[src/rtl/clip_selector_pkg.sv]
// Shared types and helpers for the clip selector control stage.
package clip_pkg;

  // Default number of clip slots; the index type allows up to 15.
  localparam int unsigned DEFAULT_NUM_CLIPS = 10;

  typedef logic [3:0] clip_idx_t;

  // Index value shown blank by the seven-segment driver.
  localparam clip_idx_t CLIP_NONE = 4'hF;

  typedef enum logic [1:0] {
    IDLE   = 2'd0,
    RECORD = 2'd1,
    PLAY   = 2'd2
  } clip_state_t;

  // Step the selection forward, wrapping from the last slot to slot 0.
  function automatic clip_idx_t idx_inc(input clip_idx_t idx, input int unsigned num);
    return (idx == clip_idx_t'(num - 1)) ? clip_idx_t'(0) : idx + 4'd1;
  endfunction

  // Step the selection backward, wrapping from slot 0 to the last slot.
  function automatic clip_idx_t idx_dec(input clip_idx_t idx, input int unsigned num);
    return (idx == clip_idx_t'(0)) ? clip_idx_t'(num - 1) : idx - 4'd1;
  endfunction

endpackage

[src/rtl/clip_selector_debounce.sv]
// Button conditioner: two-flop synchroniser, stability counter and rising
// edge detector. A clean raw rise yields a one-cycle press pulse exactly
// 2 + DEBOUNCE_CYCLES clock edges later.
module button_debounce #(
  parameter int unsigned DEBOUNCE_CYCLES = 1000000
) (
  input  logic clock_i,
  input  logic reset_i,
  input  logic raw,
  output logic press
);

  localparam int unsigned CNT_W = (DEBOUNCE_CYCLES > 1) ? $clog2(DEBOUNCE_CYCLES) : 1;
  localparam logic [CNT_W-1:0] CNT_LAST = CNT_W'(DEBOUNCE_CYCLES - 1);

  logic [1:0]       sync_q;
  logic [CNT_W-1:0] cnt_q;
  logic             level_q;
  logic             press_q;

  // Bring the asynchronous button level into the clock domain.
  always_ff @(posedge clock_i or negedge reset_i) begin
    if (!reset_i) begin
      sync_q <= 2'b00;
    end else begin
      sync_q <= {sync_q[0], raw};
    end
  end

  // Count edges the synchronised level differs from the accepted level; any
  // return to the accepted level restarts the count, so bounces never finish.
  always_ff @(posedge clock_i or negedge reset_i) begin
    if (!reset_i) begin
      cnt_q   <= '0;
      level_q <= 1'b0;
      press_q <= 1'b0;
    end else if (sync_q[1] == level_q) begin
      cnt_q   <= '0;
      press_q <= 1'b0;
    end else if (cnt_q == CNT_LAST) begin
      cnt_q   <= '0;
      level_q <= sync_q[1];
      press_q <= sync_q[1];
    end else begin
      cnt_q   <= cnt_q + CNT_W'(1);
      press_q <= 1'b0;
    end
  end

  assign press = press_q;

endmodule

[src/rtl/clip_selector.sv]
// Clip selector: debounces four buttons, keeps the selected clip and runs
// the idle/record/play state machine that drives the audio datapath.
// Optional macro CLIP_AUTO_ADVANCE_EN: when defined, the selection advances
// by one slot (with wrap) every time RECORD is left.
module clip_selector
  import clip_pkg::*;
#(
  parameter int unsigned NUM_CLIPS       = DEFAULT_NUM_CLIPS,
  parameter int unsigned DEBOUNCE_CYCLES = 1000000
) (
  input  logic                 clock_i,
  input  logic                 reset_i,
  input  logic                 btn_next_i,
  input  logic                 btn_prev_i,
  input  logic                 btn_record_i,
  input  logic                 btn_play_i,
  input  logic                 rec_done_i,
  input  logic                 play_done_i,
  output logic                 record_start_o,
  output logic                 play_start_o,
  output logic                 stop_o,
  output logic                 busy_o,
  output logic [3:0]           record_clip_o,
  output logic [3:0]           play_clip_o,
  output logic [NUM_CLIPS-1:0] clip_valid_o
);

  logic next_p, prev_p, rec_p, play_p;

  button_debounce #(.DEBOUNCE_CYCLES(DEBOUNCE_CYCLES)) u_next (
    .clock_i (clock_i), .reset_i (reset_i), .raw (btn_next_i),   .press (next_p)
  );
  button_debounce #(.DEBOUNCE_CYCLES(DEBOUNCE_CYCLES)) u_prev (
    .clock_i (clock_i), .reset_i (reset_i), .raw (btn_prev_i),   .press (prev_p)
  );
  button_debounce #(.DEBOUNCE_CYCLES(DEBOUNCE_CYCLES)) u_record (
    .clock_i (clock_i), .reset_i (reset_i), .raw (btn_record_i), .press (rec_p)
  );
  button_debounce #(.DEBOUNCE_CYCLES(DEBOUNCE_CYCLES)) u_play (
    .clock_i (clock_i), .reset_i (reset_i), .raw (btn_play_i),   .press (play_p)
  );

  clip_state_t          state_q, state_nxt;
  clip_idx_t            sel_q, sel_nxt;
  clip_idx_t            play_clip_q, play_clip_nxt;
  logic [NUM_CLIPS-1:0] valid_q, valid_nxt;
  logic                 rec_start_q, rec_start_nxt;
  logic                 play_start_q, play_start_nxt;
  logic                 stop_q, stop_nxt;
  logic                 busy_q;
  logic [NUM_CLIPS-1:0] sel_mask;
  logic                 sel_valid;

  assign sel_mask  = NUM_CLIPS'(1) << sel_q;
  assign sel_valid = |(valid_q & sel_mask);

  // Register the controller state and every output so all outputs change
  // one cycle after the press pulse that caused them.
  always_ff @(posedge clock_i or negedge reset_i) begin
    if (!reset_i) begin
      state_q      <= IDLE;
      sel_q        <= '0;
      play_clip_q  <= CLIP_NONE;
      valid_q      <= '0;
      rec_start_q  <= 1'b0;
      play_start_q <= 1'b0;
      stop_q       <= 1'b0;
      busy_q       <= 1'b0;
    end else begin
      state_q      <= state_nxt;
      sel_q        <= sel_nxt;
      play_clip_q  <= play_clip_nxt;
      valid_q      <= valid_nxt;
      rec_start_q  <= rec_start_nxt;
      play_start_q <= play_start_nxt;
      stop_q       <= stop_nxt;
      busy_q       <= (state_nxt != IDLE);
    end
  end

  // Next-state logic: record beats play beats navigation, and a done pulse
  // beats an abort press so no stop is issued for a finished transfer.
  always_comb begin
    state_nxt      = state_q;
    sel_nxt        = sel_q;
    play_clip_nxt  = play_clip_q;
    valid_nxt      = valid_q;
    rec_start_nxt  = 1'b0;
    play_start_nxt = 1'b0;
    stop_nxt       = 1'b0;
    case (state_q)
      IDLE: begin
        if (rec_p) begin
          rec_start_nxt = 1'b1;
          state_nxt     = RECORD;
        end else if (play_p) begin
          if (sel_valid) begin
            play_start_nxt = 1'b1;
            play_clip_nxt  = sel_q;
            state_nxt      = PLAY;
          end
        end else if (next_p && !prev_p) begin
          sel_nxt = idx_inc(sel_q, NUM_CLIPS);
        end else if (prev_p && !next_p) begin
          sel_nxt = idx_dec(sel_q, NUM_CLIPS);
        end
      end
      RECORD: begin
        if (rec_done_i || rec_p) begin
          valid_nxt = valid_q | sel_mask;
          stop_nxt  = rec_p && !rec_done_i;
          state_nxt = IDLE;
`ifdef CLIP_AUTO_ADVANCE_EN
          sel_nxt   = idx_inc(sel_q, NUM_CLIPS);
`else
          sel_nxt   = sel_q;
`endif
        end
      end
      PLAY: begin
        if (play_done_i || play_p) begin
          stop_nxt      = play_p && !play_done_i;
          play_clip_nxt = CLIP_NONE;
          state_nxt     = IDLE;
        end
      end
      default: begin
        state_nxt     = IDLE;
        play_clip_nxt = CLIP_NONE;
      end
    endcase
  end

  assign record_start_o = rec_start_q;
  assign play_start_o   = play_start_q;
  assign stop_o         = stop_q;
  assign busy_o         = busy_q;
  assign record_clip_o  = sel_q;
  assign play_clip_o    = play_clip_q;
  assign clip_valid_o   = valid_q;

endmodule

[config.mk]
export PLATFORM = asap7
export DESIGN_NAME = clip_selector
export DESIGN_NICKNAME = d
export VERILOG_FILES = /design/src/rtl/clip_selector_pkg.sv /design/src/rtl/clip_selector_debounce.sv /design/src/rtl/clip_selector.sv
export SDC_FILE = /design/constraint.sdc
export NUM_CORES = 1
export LEC_CHECK = 0
export BUFFER_PORTS_ARGS = -buffer_cell BUFx3_ASAP7_75t_R
export CORE_MARGIN = 0.5
export CORE_UTILIZATION = 50
export CORNER = TC
export DETAILED_ROUTE_END_ITERATION = 7
export PLACE_DENSITY_LB_ADDON = 0.2
export SYNTH_ARGS = -nofsm -noshare
export SYNTH_HDL_FRONTEND = slang
export SYNTH_SLANG_ARGS = --single-unit
[constraint.sdc]
# times in ps, capacitances in fF
create_clock -name clock_i -period 774 [get_ports clock_i]
set_input_delay 116.1 -clock clock_i [delete_from_list [all_inputs] [get_ports clock_i]]
set_output_delay 116.1 -clock clock_i [all_outputs]
set_load 2 [all_outputs]
==> run_results.csv, run 1 <==
group,metric,value,unit
outcome,status,"finished clean",
setup_path,critPathKind,"flip-flop to flip-flop",
die,num_io_pins,30,
place,placement.setup.worst_slack,381,ps
layout,layout.core_utilization,60.3,%
logic_synthesis,netlist.top_cell.by_area,"DFFASRHQNx1_ASAP7_75t_R",
setup_path,cp.arrival,465,ps
logic_synthesis,synth_cell_types,27,
layout,number_of_nets_in_the_layout,713,
layout,num_antenna_cells,0,
sta,final_min_period_over_clock_period,51.8,%
pwr,power_density,3320,mW/mm²
sta,fin_setup_tns,0,ps
detailed_routing,avgRoutedWirePerCell,1.63,µm
sta,worst_clock_skew,8.43,ps
sta,slew-limit-headroom,37.2,%
sta,worst_pin_slew,201,ps
die,die_x,14.0,µm
clock_network,clk_transition_reported_paths,14,ps
clock_network,cts.root.buffer_cell,"BUFx4_ASAP7_75t_R",
die,vertical_die_dimension,14.0,µm
worst_hold_path,worst_hold_path.endpoint,"u_prev.sync_q[0]",
logic_synthesis,yosys_warnings,1,
logic_synthesis,async_flop_share,100,%
sta,finalWorstPathRequiredPeriod,401,ps
layout,flow.area_growth_from_synthesis,17.5,%
grt,gr-total-overflow,0,
sta,report.final.slew_viol_count,0,
logic_synthesis,synth.avg_cell_area,0.152,µm²
grt,grt_util_all_layers,8.71,%
run,maxCapViolCount,0,
die,full_die_area,195,µm²
detailed_routing,via_per_inst,6.73,
logic_synthesis,summed_instance_area_of_the_synthesized_netlist,84.0,µm²
setup_path,critical_path.reg2reg.startpoint,"u_prev.cnt_q[0]",
logic_synthesis,synth.ff_latch_count,120,
grt,largest_net_degree_at_the_start_of_global_routing,70,
grt,grt_pass1_wl,2220,µm
logic_synthesis,ys_seq_area_share,54.2,%
logic_synthesis,synth_flop_cell,"DFFASRHQNx1_ASAP7_75t_R",
detailed_routing,antenna_left,0,
setup_path,critical_path.max_fanout,7,
clock_network,ctsLongestPathBuffers,2,
worst_hold_path,hp-class,"input port to flip-flop",
sta,setup_viol,0,
logic_synthesis,synth_common_cells,"120 x DFFASRHQNx1_ASAP7_75t_R, 79 x AND3x1_ASAP7_75t_R, 73 x NAND2x1_ASAP7_75t_R",
clock_network,post_cts.resized_instances,0,
worst_hold_path,hold_path_startpoint,"btn_prev_i",
sta,hold_viol,0,
worst_hold_path,whs_path_depth,1,
setup_path,r2r_worst_path_depth,6,
sta,grt_setup_unrepaired,"no",
detailed_routing,drc,0,
die,core-area,164,µm²
clock_network,cts_setup_buffers,0,
setup_path,rrSetupSlack,373,ps
place,placer_congestion_estimate,0.570,
place,post-dp-hpwl,907,µm
setup_path,reg2reg_to,"u_prev.cnt_q[19]",
clock_network,clock_tree.htree_level_count,4,
clock_network,insertion_delay,85,ps
sta,setup_ws,373,ps
setup_path,critPathCaptureType,"flip-flop",
pwr,vdd_drop_max,1210,µV
setup_path,launching_element_type_of_the_critical_path,"flip-flop",
detailed_routing,first_iter_violations,117,
pwr,p_total,328,µW
pwr,leakage,71.2,nW
detailed_routing,detailroute.via_count,5462,
sta,timing.fmax,2500,MHz
setup_path,required,839,ps
logic_synthesis,post_synth_main_area_contributors,"DFFASRHQNx1_ASAP7_75t_R 54%, AND3x1_ASAP7_75t_R 8.2%, NAND2x1_ASAP7_75t_R 7.6%",
detailed_routing,routed_wirelength,1320,µm
logic_synthesis,synthCells,551,
die,placement_rows,47,
clock_network,cts_made_buffers,17,
clock_network,cts_tree,"done",
logic_synthesis,synth.most_common_cell,"DFFASRHQNx1_ASAP7_75t_R",
clock_network,postCtsHoldBufs,0,
sta,timing.hold.ws,30.8,ps
place,place.port_buffers,29,
logic_synthesis,synthDominantCellAreaShare,54.2,%
grt,via_count_of_the_first_global_routing_pass,5036,
layout,final_layout_size_suffix_gt1_share,20.4,%
detailed_routing,iteration_count_of_the_initial_detailed_routing_pass,4,
die,initial_utilization,51.3,%
clock_network,cts_num_sinks,120,
layout,final.fill_count,840,
-- kinds of logic after synthesis --
kind of cell / share of synthesized area [%]
AO/OA/AOI/OAI: 6.53
AND/OR/NAND/NOR: 31.5
flip-flops: 54.2
XOR/XNOR: 3.63
other: 0.0521
buffers and inverters: 4.15
-- area by class of cell --
| class | count | area [µm²] | area share, % |
|---|---|---|---|
| tap | 94 | 2.74 | 2.78 |
| timing repair buffer | 30 | 2.62 | 2.66 |
| tie | 120 | 5.25 | 5.32 |
| clock buffer | 31 | 5.19 | 5.26 |
| multi-input combinational | 360 | 35.0 | 35.4 |
| sequential | 120 | 45.5 | 46.1 |
| inverter | 56 | 2.45 | 2.48 |
-- layout by cell type, fill, tap and decap left out, drive strengths merged, types with 8 or more instances in the layout --
master / n
NAND2: 73
OR5: 13
OR3: 36
AND3: 79
DFFASRHQN: 120
TIEHI: 120
OAI21: 13
NOR2: 10
OR2: 29
AND4: 13
OA21: 8
BUF: 61
INV: 56
XOR2: 17
AO21: 13
AND2: 21
OR4: 14
-- per-stage QoR --
stage | cell area, µm² | instances
after floorplan | 89.2 | 670
after global placement | 93.5 | 780
after detailed placement | 93.5 | 780
after CTS | 98.7 | 811
after global routing | 98.7 | 811
final | 98.7 | 811
-- critical path, cell delays in order, from the launching register on --
cell                     delay [ps]
DFFASRHQNx1_ASAP7_75t_R          76
OR5x1_ASAP7_75t_R                72
OR4x1_ASAP7_75t_R                57
OR4x1_ASAP7_75t_R                59
OR5x1_ASAP7_75t_R                58
XOR2x2_ASAP7_75t_R               37
AND2x2_ASAP7_75t_R               19
-- where the power goes --
part           total [mW]  internal (mW)  switching [mW]  leakage (nW)
clock               0.200          0.132          0.0683          7.38
sequential          0.112          0.110         0.00238          17.7
combinational      0.0155        0.00422          0.0112          46.1
-- registers in the layout, indices dropped and copies added, names as in the netlist, 2 cells and up --
register	flops
clip_valid_o	10
state_q	2
u_play.sync_q	2
u_prev.cnt_q	20
u_prev.sync_q	2
play_clip_o	4
record_clip_o	4
u_next.cnt_q	20
u_record.cnt_q	20
u_play.cnt_q	20
u_record.sync_q	2
u_next.sync_q	2
-- routing by layer --
metal  vias up  global-route usage (%)  routed length (µm)
M7           -                       0                   0
M6           0                       0                   0
M5           0                    2.49                  28
M4          37                    2.62                 101
M3         280                    17.2                 671
M2        3081                    20.6                 518
M1        2064                       -                   -
-- worst max path at each step --
stage | startpoint | end
3_3_place_gp | u_play.cnt_q[0] | u_play.cnt_q[19]
2_1_floorplan | u_play.cnt_q[0] | u_play.cnt_q[19]
6_report | u_prev.cnt_q[0] | u_prev.cnt_q[19]
4_1_cts | u_play.cnt_q[0] | u_play.cnt_q[19]
5_1_grt | u_play.cnt_q[0] | u_play.cnt_q[19]
3_5_place_dp | u_play.cnt_q[0] | u_play.cnt_q[19]
Note: power is estimated with default switching activity, not from simulation.
==> inputs of run 2 (changes only) <==
--- a/config.mk
+++ b/config.mk
@@ -5,6 +5,7 @@
 export SDC_FILE = /design/constraint.sdc
 export NUM_CORES = 1
 export LEC_CHECK = 0
+export ABC_AREA = 1
 export BUFFER_PORTS_ARGS = -buffer_cell BUFx3_ASAP7_75t_R
 export CORE_MARGIN = 0.5
 export CORE_UTILIZATION = 50
==> constraint.sdc (replaced) <==
# times in ps, capacitances in fF
create_clock -name clock_i -period 390 [get_ports clock_i]
set_input_delay 58.5 -clock clock_i [delete_from_list [all_inputs] [get_ports clock_i]]
set_output_delay 58.5 -clock clock_i [all_outputs]
set_load 2 [all_outputs]
==> run 2 against run 1 <==
Against the previous run: cell area up 13%; setup slack worse by 310 ps; via count up 9.2%; critical endpoint is now u_play.cnt_q[16]; largest cell class unchanged.
==> run_results.csv, run 2 <==
group,metric,value,unit
layout,stdcell_count,945,
pwr,share_comb_of_total_power,6.5,%
place,place.port_buffers,29,
grt,gr-total-overflow,0,
clock_network,cts_made_buffers,17,
setup_path,cpMostUsedCell,"NOR2x2_ASAP7_75t_R",
sta,hold_viol,0,
clock_network,cts_num_sinks,120,
die,placement_rows,51,
clock_network,ctsLongestPathBuffers,2,
place,dp.cells,902,
place,dpl_cell_area,106,µm²
setup_path,largest_incremental_delay_on_the_critical_path,67,ps
sta,timing.hold.ws,5.57,ps
setup_path,critical_path.max_fanout,12,
logic_synthesis,synth_flop_cell,"DFFASRHQNx1_ASAP7_75t_R",
clock_network,cts_tree,"done",
pwr,p_total,648,µW
setup_path,cp.buffers_inverters,0,
detailed_routing,drc,0,
clock_network,cts.root.buffer_cell,"BUFx4_ASAP7_75t_R",
detailed_routing,detailroute.via_count,5967,
logic_synthesis,async_flop_share,100,%
logic_synthesis,netlist.top_cell.by_area,"DFFASRHQNx1_ASAP7_75t_R",
grt,use_m3,17.9,%
setup_path,crit_path_top_delay_cell,"DFFASRHQNx1_ASAP7_75t_R",
sta,setup_ws,67.5,ps
clock_network,insertion_delay,84,ps
detailed_routing,via_per_inst,6.31,
layout,number_of_nets_in_the_layout,838,
pwr,vdd_drop_max,3310,µV
detailed_routing,iteration_count_of_the_initial_detailed_routing_pass,3,
grt,grt_util_all_layers,8.60,%
logic_synthesis,post_synth_main_area_contributors,"DFFASRHQNx1_ASAP7_75t_R 48%, NOR2x1_ASAP7_75t_R 6.4%, NAND2x1_ASAP7_75t_R 5.4%",
setup_path,cp_top_family,"simple AND/OR/NAND/NOR gates",
grt,grt_busiest_layer,"M2",
detailed_routing,avgRoutedWirePerCell,1.58,µm
layout,flow.area_growth_from_synthesis,16.7,%
clock_network,cts_setup_buffers,0,
clock_network,clk_transition_reported_paths,15,ps
setup_path,critPathCaptureType,"flip-flop",
die,num_io_pins,30,
layout,register_area,45.5,µm²
grt,via_count_of_the_first_global_routing_pass,5686,
logic_synthesis,synth_cell_types,38,
pwr,power_density,5810,mW/mm²
layout,final.fill_count,1013,
die,die_x,14.8,µm
place,placer_congestion_estimate,0.571,
detailed_routing,antenna_left,0,
sta,timing.fmax,3100,MHz
die,core-area,190,µm²
setup_path,cp_cell_sequence,"NOR2x2 > NAND2x1 > NOR2x2 > NAND3x1 > NOR3x2 > XOR2x2 > NOR2x1",
logic_synthesis,synth_common_cells,"120 x DFFASRHQNx1_ASAP7_75t_R, 100 x INVx1_ASAP7_75t_R, 70 x NOR2x1_ASAP7_75t_R",
outcome,status,"finished clean",
setup_path,required,453,ps
sta,finalWorstPathRequiredPeriod,322,ps
layout,layout.cell_area.non_filler,112,µm²
logic_synthesis,synthCells,661,
sta,setup_viol,0,
sta,slew-limit-headroom,46.1,%
setup_path,launching_element_type_of_the_critical_path,"flip-flop",
layout,most-common-layout-cells,"120 x DFFASRHQNx1_ASAP7_75t_R, 120 x TIEHIx1_ASAP7_75t_R, 100 x INVx1_ASAP7_75t_R, 70 x NOR2x1_ASAP7_75t_R, 59 x NAND2x1_ASAP7_75t_R",
place,post-dp-hpwl,1080,µm
grt,grtUsagem2,19.5,%
grt,largest_net_degree_at_the_start_of_global_routing,97,
clock_network,postCtsHoldBufs,11,
die,vertical_die_dimension,14.8,µm
worst_hold_path,hp-class,"input port to asynchronous set/reset pin",
setup_path,critPathKind,"flip-flop to flip-flop",
logic_synthesis,synth.avg_cell_area,0.145,µm²
sta,final_min_period_over_clock_period,82.7,%
pwr,seq_power_share,34.0,%
setup_path,cp.arrival,386,ps
grt,grt_pass1_wl,2530,µm
logic_synthesis,synth.most_common_cell,"DFFASRHQNx1_ASAP7_75t_R",
layout,layout.core_utilization,58.9,%
layout,multi_input_comb_area,44.0,µm²
pwr,leakage,78.3,nW
die,initial_utilization,50.5,%
clock_network,post_cts.resized_instances,0,
grt,m4_usage,2.38,%
pwr,netSwitchingPower,201,µW
clock_network,clock_tree.htree_level_count,4,
sta,worst_clock_skew,5.88,ps
layout,num_antenna_cells,0,
logic_synthesis,yosys_warnings,1,
pwr,switching_share,31.0,%
logic_synthesis,synth.ff_latch_count,120,
detailed_routing,routed_wirelength,1490,µm
logic_synthesis,synthDominantCellAreaShare,47.5,%
sta,fin_setup_tns,0,ps
run,maxCapViolCount,0,
sta,worst_pin_slew,172,ps
layout,final_layout_size_suffix_gt1_share,20.5,%
logic_synthesis,ys_seq_area_share,47.5,%
place,placement.setup.worst_slack,65.9,ps
sta,grt_setup_unrepaired,"no",
sta,report.final.slew_viol_count,0,
logic_synthesis,summed_instance_area_of_the_synthesized_netlist,95.7,µm²
detailed_routing,first_iter_violations,196,
die,full_die_area,220,µm²
pwr,power_report.internal_total,447,µW
pwr,clock_power_share,59.4,%
[run 2: worst reg2reg max path, stage by stage, from the launching register on]
cell and delay, ps:
DFFASRHQNx1_ASAP7_75t_R 67, NOR2x2_ASAP7_75t_R 22, NAND2x1_ASAP7_75t_R 30, NOR2x2_ASAP7_75t_R 24, NAND3x1_ASAP7_75t_R 62, NOR3x2_ASAP7_75t_R 47
XOR2x2_ASAP7_75t_R 40, NOR2x1_ASAP7_75t_R 10
[run 2: final timing paths]
check,from,endpoint,slack [ps],depth (start not counted)
worst max-delay path,u_play.cnt_q[1],u_play.cnt_q[16],68,7
worst min-delay path,reset_i,clip_valid_o[6],6,3
worst max register to register,u_play.cnt_q[1],u_play.cnt_q[16],68,7
worst min register to register,u_play.sync_q[0],u_play.sync_q[1],45,1
max in group asynchronous,reset_i,record_start_o,275,4
min in group clock_i,rec_done_i,stop_o,7,3
[run 2: kinds of logic (layout without fill, tap and decap cells)]
| kind of cell | count (synthesis) | count (layout) | share of synthesized area, % |
|---|---|---|---|
| other | 1 | 120 | 0.0457 |
| and+or+nand+nor | 309 | 309 | 33.0 |
| buffers and inverters | 119 | 182 | 6.49 |
| xor gates and xnor gates | 11 | 11 | 1.84 |
| AOI/OAI and AO/OA | 101 | 101 | 11.1 |
| DFF | 120 | 120 | 47.5 |
[run 2: final cells by class]
class,count,share of cell area (%)
clock inverters,12,1.34
clock buffers,20,3.45
tie cells,120,4.70
inverters,109,4.57
flip-flops and latches,120,40.7
multi-input cells,421,39.4
well taps,102,2.66
repair buffers,41,3.17
[run 2: routing by layer]
metal	share of wire (%)	vias up	wire length, µm
M2	39	3367	578
M3	53	228	792
M1	-	2339	-
M5	1.9	0	28
M7	0	-	0
M4	6.1	33	91
M6	0	0	0
[run 2: power groups by stage]
stage / logic [mW] / clock network, mW / registers, mW
final: 0.0424 / 0.385 / 0.221
after global routing: 0.0453 / 0.402 / 0.221
after global placement: 0.0400 / 0 / 0.226
after floorplan: 0.0271 / 0 / 0.225
after detailed placement: 0.0404 / 0 / 0.226
after CTS: 0.0424 / 0.390 / 0.221
==> inputs of run 3 (changes only) <==
==> constraint.sdc (replaced) <==
# times in ps, capacitances in fF
create_clock -name clock_i -period 330 [get_ports clock_i]
set_input_delay 49.5 -clock clock_i [delete_from_list [all_inputs] [get_ports clock_i]]
set_output_delay 49.5 -clock clock_i [all_outputs]
set_load 2 [all_outputs]
==> run 3 against run 2 <==
Against the previous run: maximum frequency increased by 2.5%; clock skew is 0.35 ps lower; critical path depth increased by 1; non-clock buffer count rose by 12; critical endpoint is now play_clip_o[0]; core utilization rose by 0.45 points; count of clock-buffer cells in the layout rose by 3; cell area rose by 0.76%.
==> run_results.csv, run 3 (synthesized netlist as in run 2, its figures left out) <==
group,metric,value,unit
outcome,status,"finished clean",
detailed_routing,wl_m3,781,µm
setup_path,cp.arrival,377,ps
layout,stdcell_count,957,
sta,final_min_period_over_clock_period,95.3,%
grt,via_count_of_the_first_global_routing_pass,5776,
place,dp.cells,906,
layout,num_antenna_cells,0,
detailed_routing,detailroute.via_count,6014,
setup_path,critical_path.reg2reg.startpoint,"record_clip_o[0]",
pwr,leakage,80.4,nW
detailed_routing,m4_wirelength,94,µm
setup_path,cp.buffers_inverters,0,
grt,gr-total-overflow,0,
sta,grt_setup_unrepaired,"no",
worst_hold_path,worst_hold_path.endpoint,"stop_o",
clock_network,cts_num_sinks,120,
die,placement_rows,51,
die,full_die_area,220,µm²
pwr,power_density,6900,mW/mm²
detailed_routing,iteration_count_of_the_initial_detailed_routing_pass,4,
setup_path,cp_cell_sequence,"NOR2x1 > NAND3x1 > NAND2x1 > NOR2x1 > NAND3x1 > OAI21x1 > NOR2x1 > NOR2x1",
setup_path,critPathKind,"flip-flop to flip-flop",
detailed_routing,via_per_inst,6.28,
grt,m4_usage,2.61,%
detailed_routing,routed_wirelength,1490,µm
worst_hold_path,hold_path_startpoint,"play_done_i",
setup_path,reg2reg_to,"play_clip_o[0]",
setup_path,critPathCaptureType,"flip-flop",
detailed_routing,avgRoutedWirePerCell,1.56,µm
detailed_routing,first_iter_violations,172,
sta,finalWorstPathRequiredPeriod,315,ps
grt,grtUsagem2,20.1,%
clock_network,post_cts.resized_instances,0,
place,placer_congestion_estimate,0.548,
pwr,p_total,777,µW
setup_path,launching_element_type_of_the_critical_path,"flip-flop",
detailed_routing,antenna_left,0,
clock_network,cts_tree,"done",
setup_path,cp_top_family,"simple AND/OR/NAND/NOR gates",
sta,setup_viol,0,
clock_network,clk_transition_reported_paths,14,ps
die,die_x,14.8,µm
setup_path,required,393,ps
worst_hold_path,hp-class,"input port to flip-flop",
setup_path,largest_incremental_delay_on_the_critical_path,99,ps
sta,slew-limit-headroom,62.4,%
clock_network,ctsLongestPathBuffers,2,
sta,hold_viol,0,
place,post-dp-hpwl,1090,µm
grt,grt_pass1_wl,2570,µm
sta,report.final.slew_viol_count,0,
setup_path,r2r_worst_path_depth,8,
worst_hold_path,whs_path_depth,4,
die,vertical_die_dimension,14.8,µm
setup_path,logic_depth_of_the_worst_setup_path_including_buffers,8,
die,num_io_pins,30,
place,place.port_buffers,29,
clock_network,cts_made_buffers,17,
sta,worst_pin_slew,120,ps
clock_network,insertion_delay,84,ps
layout,flow.area_growth_from_synthesis,17.6,%
grt,use_m3,17.8,%
grt,largest_net_degree_at_the_start_of_global_routing,53,
run,maxCapViolCount,0,
setup_path,crit_path_top_delay_cell,"DFFASRHQNx1_ASAP7_75t_R",
clock_network,clock_tree.htree_level_count,4,
clock_network,cts.root.buffer_cell,"BUFx4_ASAP7_75t_R",
detailed_routing,drc,0,
pwr,vdd_drop_max,3300,µV
grt,grt_util_all_layers,8.74,%
sta,timing.hold.ws,7.70,ps
setup_path,rrSetupSlack,15,ps
die,core-area,190,µm²
sta,timing.fmax,3180,MHz
setup_path,cpMostUsedCell,"NOR2x1_ASAP7_75t_R",
layout,final_layout_size_suffix_gt1_share,21.6,%
sta,worst_clock_skew,5.54,ps
setup_path,critical_path.max_fanout,8,
grt,grt_busiest_layer,"M2",
sta,fin_setup_tns,0,ps
layout,number_of_nets_in_the_layout,850,
detailed_routing,wl_m2,582,µm
die,initial_utilization,50.5,%
layout,most-common-layout-cells,"120 x DFFASRHQNx1_ASAP7_75t_R, 120 x TIEHIx1_ASAP7_75t_R, 100 x INVx1_ASAP7_75t_R, 70 x NOR2x1_ASAP7_75t_R, 59 x NAND2x1_ASAP7_75t_R",
[run 3: changes by cell type in the layout (fill, tap and decap cells not counted), sizes merged]
cell | previous run | this run
INV | 119 | 118
BUF | 61 | 76
CKINVDC | 2 | 0
[run 3: worst register-to-register path, stage by stage (launching register included)]
cell and delay (ps):
DFFASRHQNx1_ASAP7_75t_R 99, NOR2x1_ASAP7_75t_R 46, NAND3x1_ASAP7_75t_R 32, NAND2x1_ASAP7_75t_R 13, NOR2x1_ASAP7_75t_R 21, NAND3x1_ASAP7_75t_R 19
OAI21x1_ASAP7_75t_R 31, NOR2x1_ASAP7_75t_R 20, NOR2x1_ASAP7_75t_R 14
[run 3: how the worst max path moves through the flow]
stage                             endpoint             start  slack [ps]
after floorplan           u_next.cnt_q[18]   u_next.cnt_q[0]          56
after global placement      play_clip_o[1]  record_clip_o[1]          26
after detailed placement    play_clip_o[0]  record_clip_o[1]          13
after CTS                   play_clip_o[0]  record_clip_o[1]          14
after global routing        play_clip_o[0]  record_clip_o[0]           2
final                       play_clip_o[0]  record_clip_o[0]          15
[run 3: power by group]
group	switching (mW)	internal, mW	leakage, nW
combinational	0.0356	0.0164	55.7
sequential	0.00513	0.256	17.5
clock	0.184	0.280	7.26
total	0.225	0.552	80.4
[run 3: per-layer routing]
metal	up-vias	share of wire [%]
M1	2363	-
M2	3386	39
M3	229	52
M4	36	6.3
M5	0	2.1
M6	0	0
M7	-	0
[run 3: final cells by class]
| class | count | area, µm² |
|---|---|---|
| tap | 102 | 2.97 |
| multi-input combinational | 421 | 44.0 |
| fill | 956 | 77.1 |
| clock buffer | 23 | 4.34 |
| timing repair buffer | 53 | 4.62 |
| sequential | 120 | 45.5 |
| inverter | 109 | 5.10 |
| tie | 120 | 5.25 |
| clock inverter | 9 | 0.773 |
[run 3: per-stage QoR]
step	setup WS (ps)	utilization [%]	instance area (µm²)
floorplan	55.5	-	101
global placement	26.0	55.9	106
detailed placement	13.3	55.9	106
CTS	13.9	59.2	112
global route	2.43	59.3	113
finish	15.4	59.3	113
[run 3: repair_timing]
| item | CTS | global route |
|---|---|---|
| hold endpoints to repair | 37 | 0 |
| hold buffers | 17 | 0 |
| setup buffers | 0 | 2 |
| setup endpoints to repair | 0 | 1 |
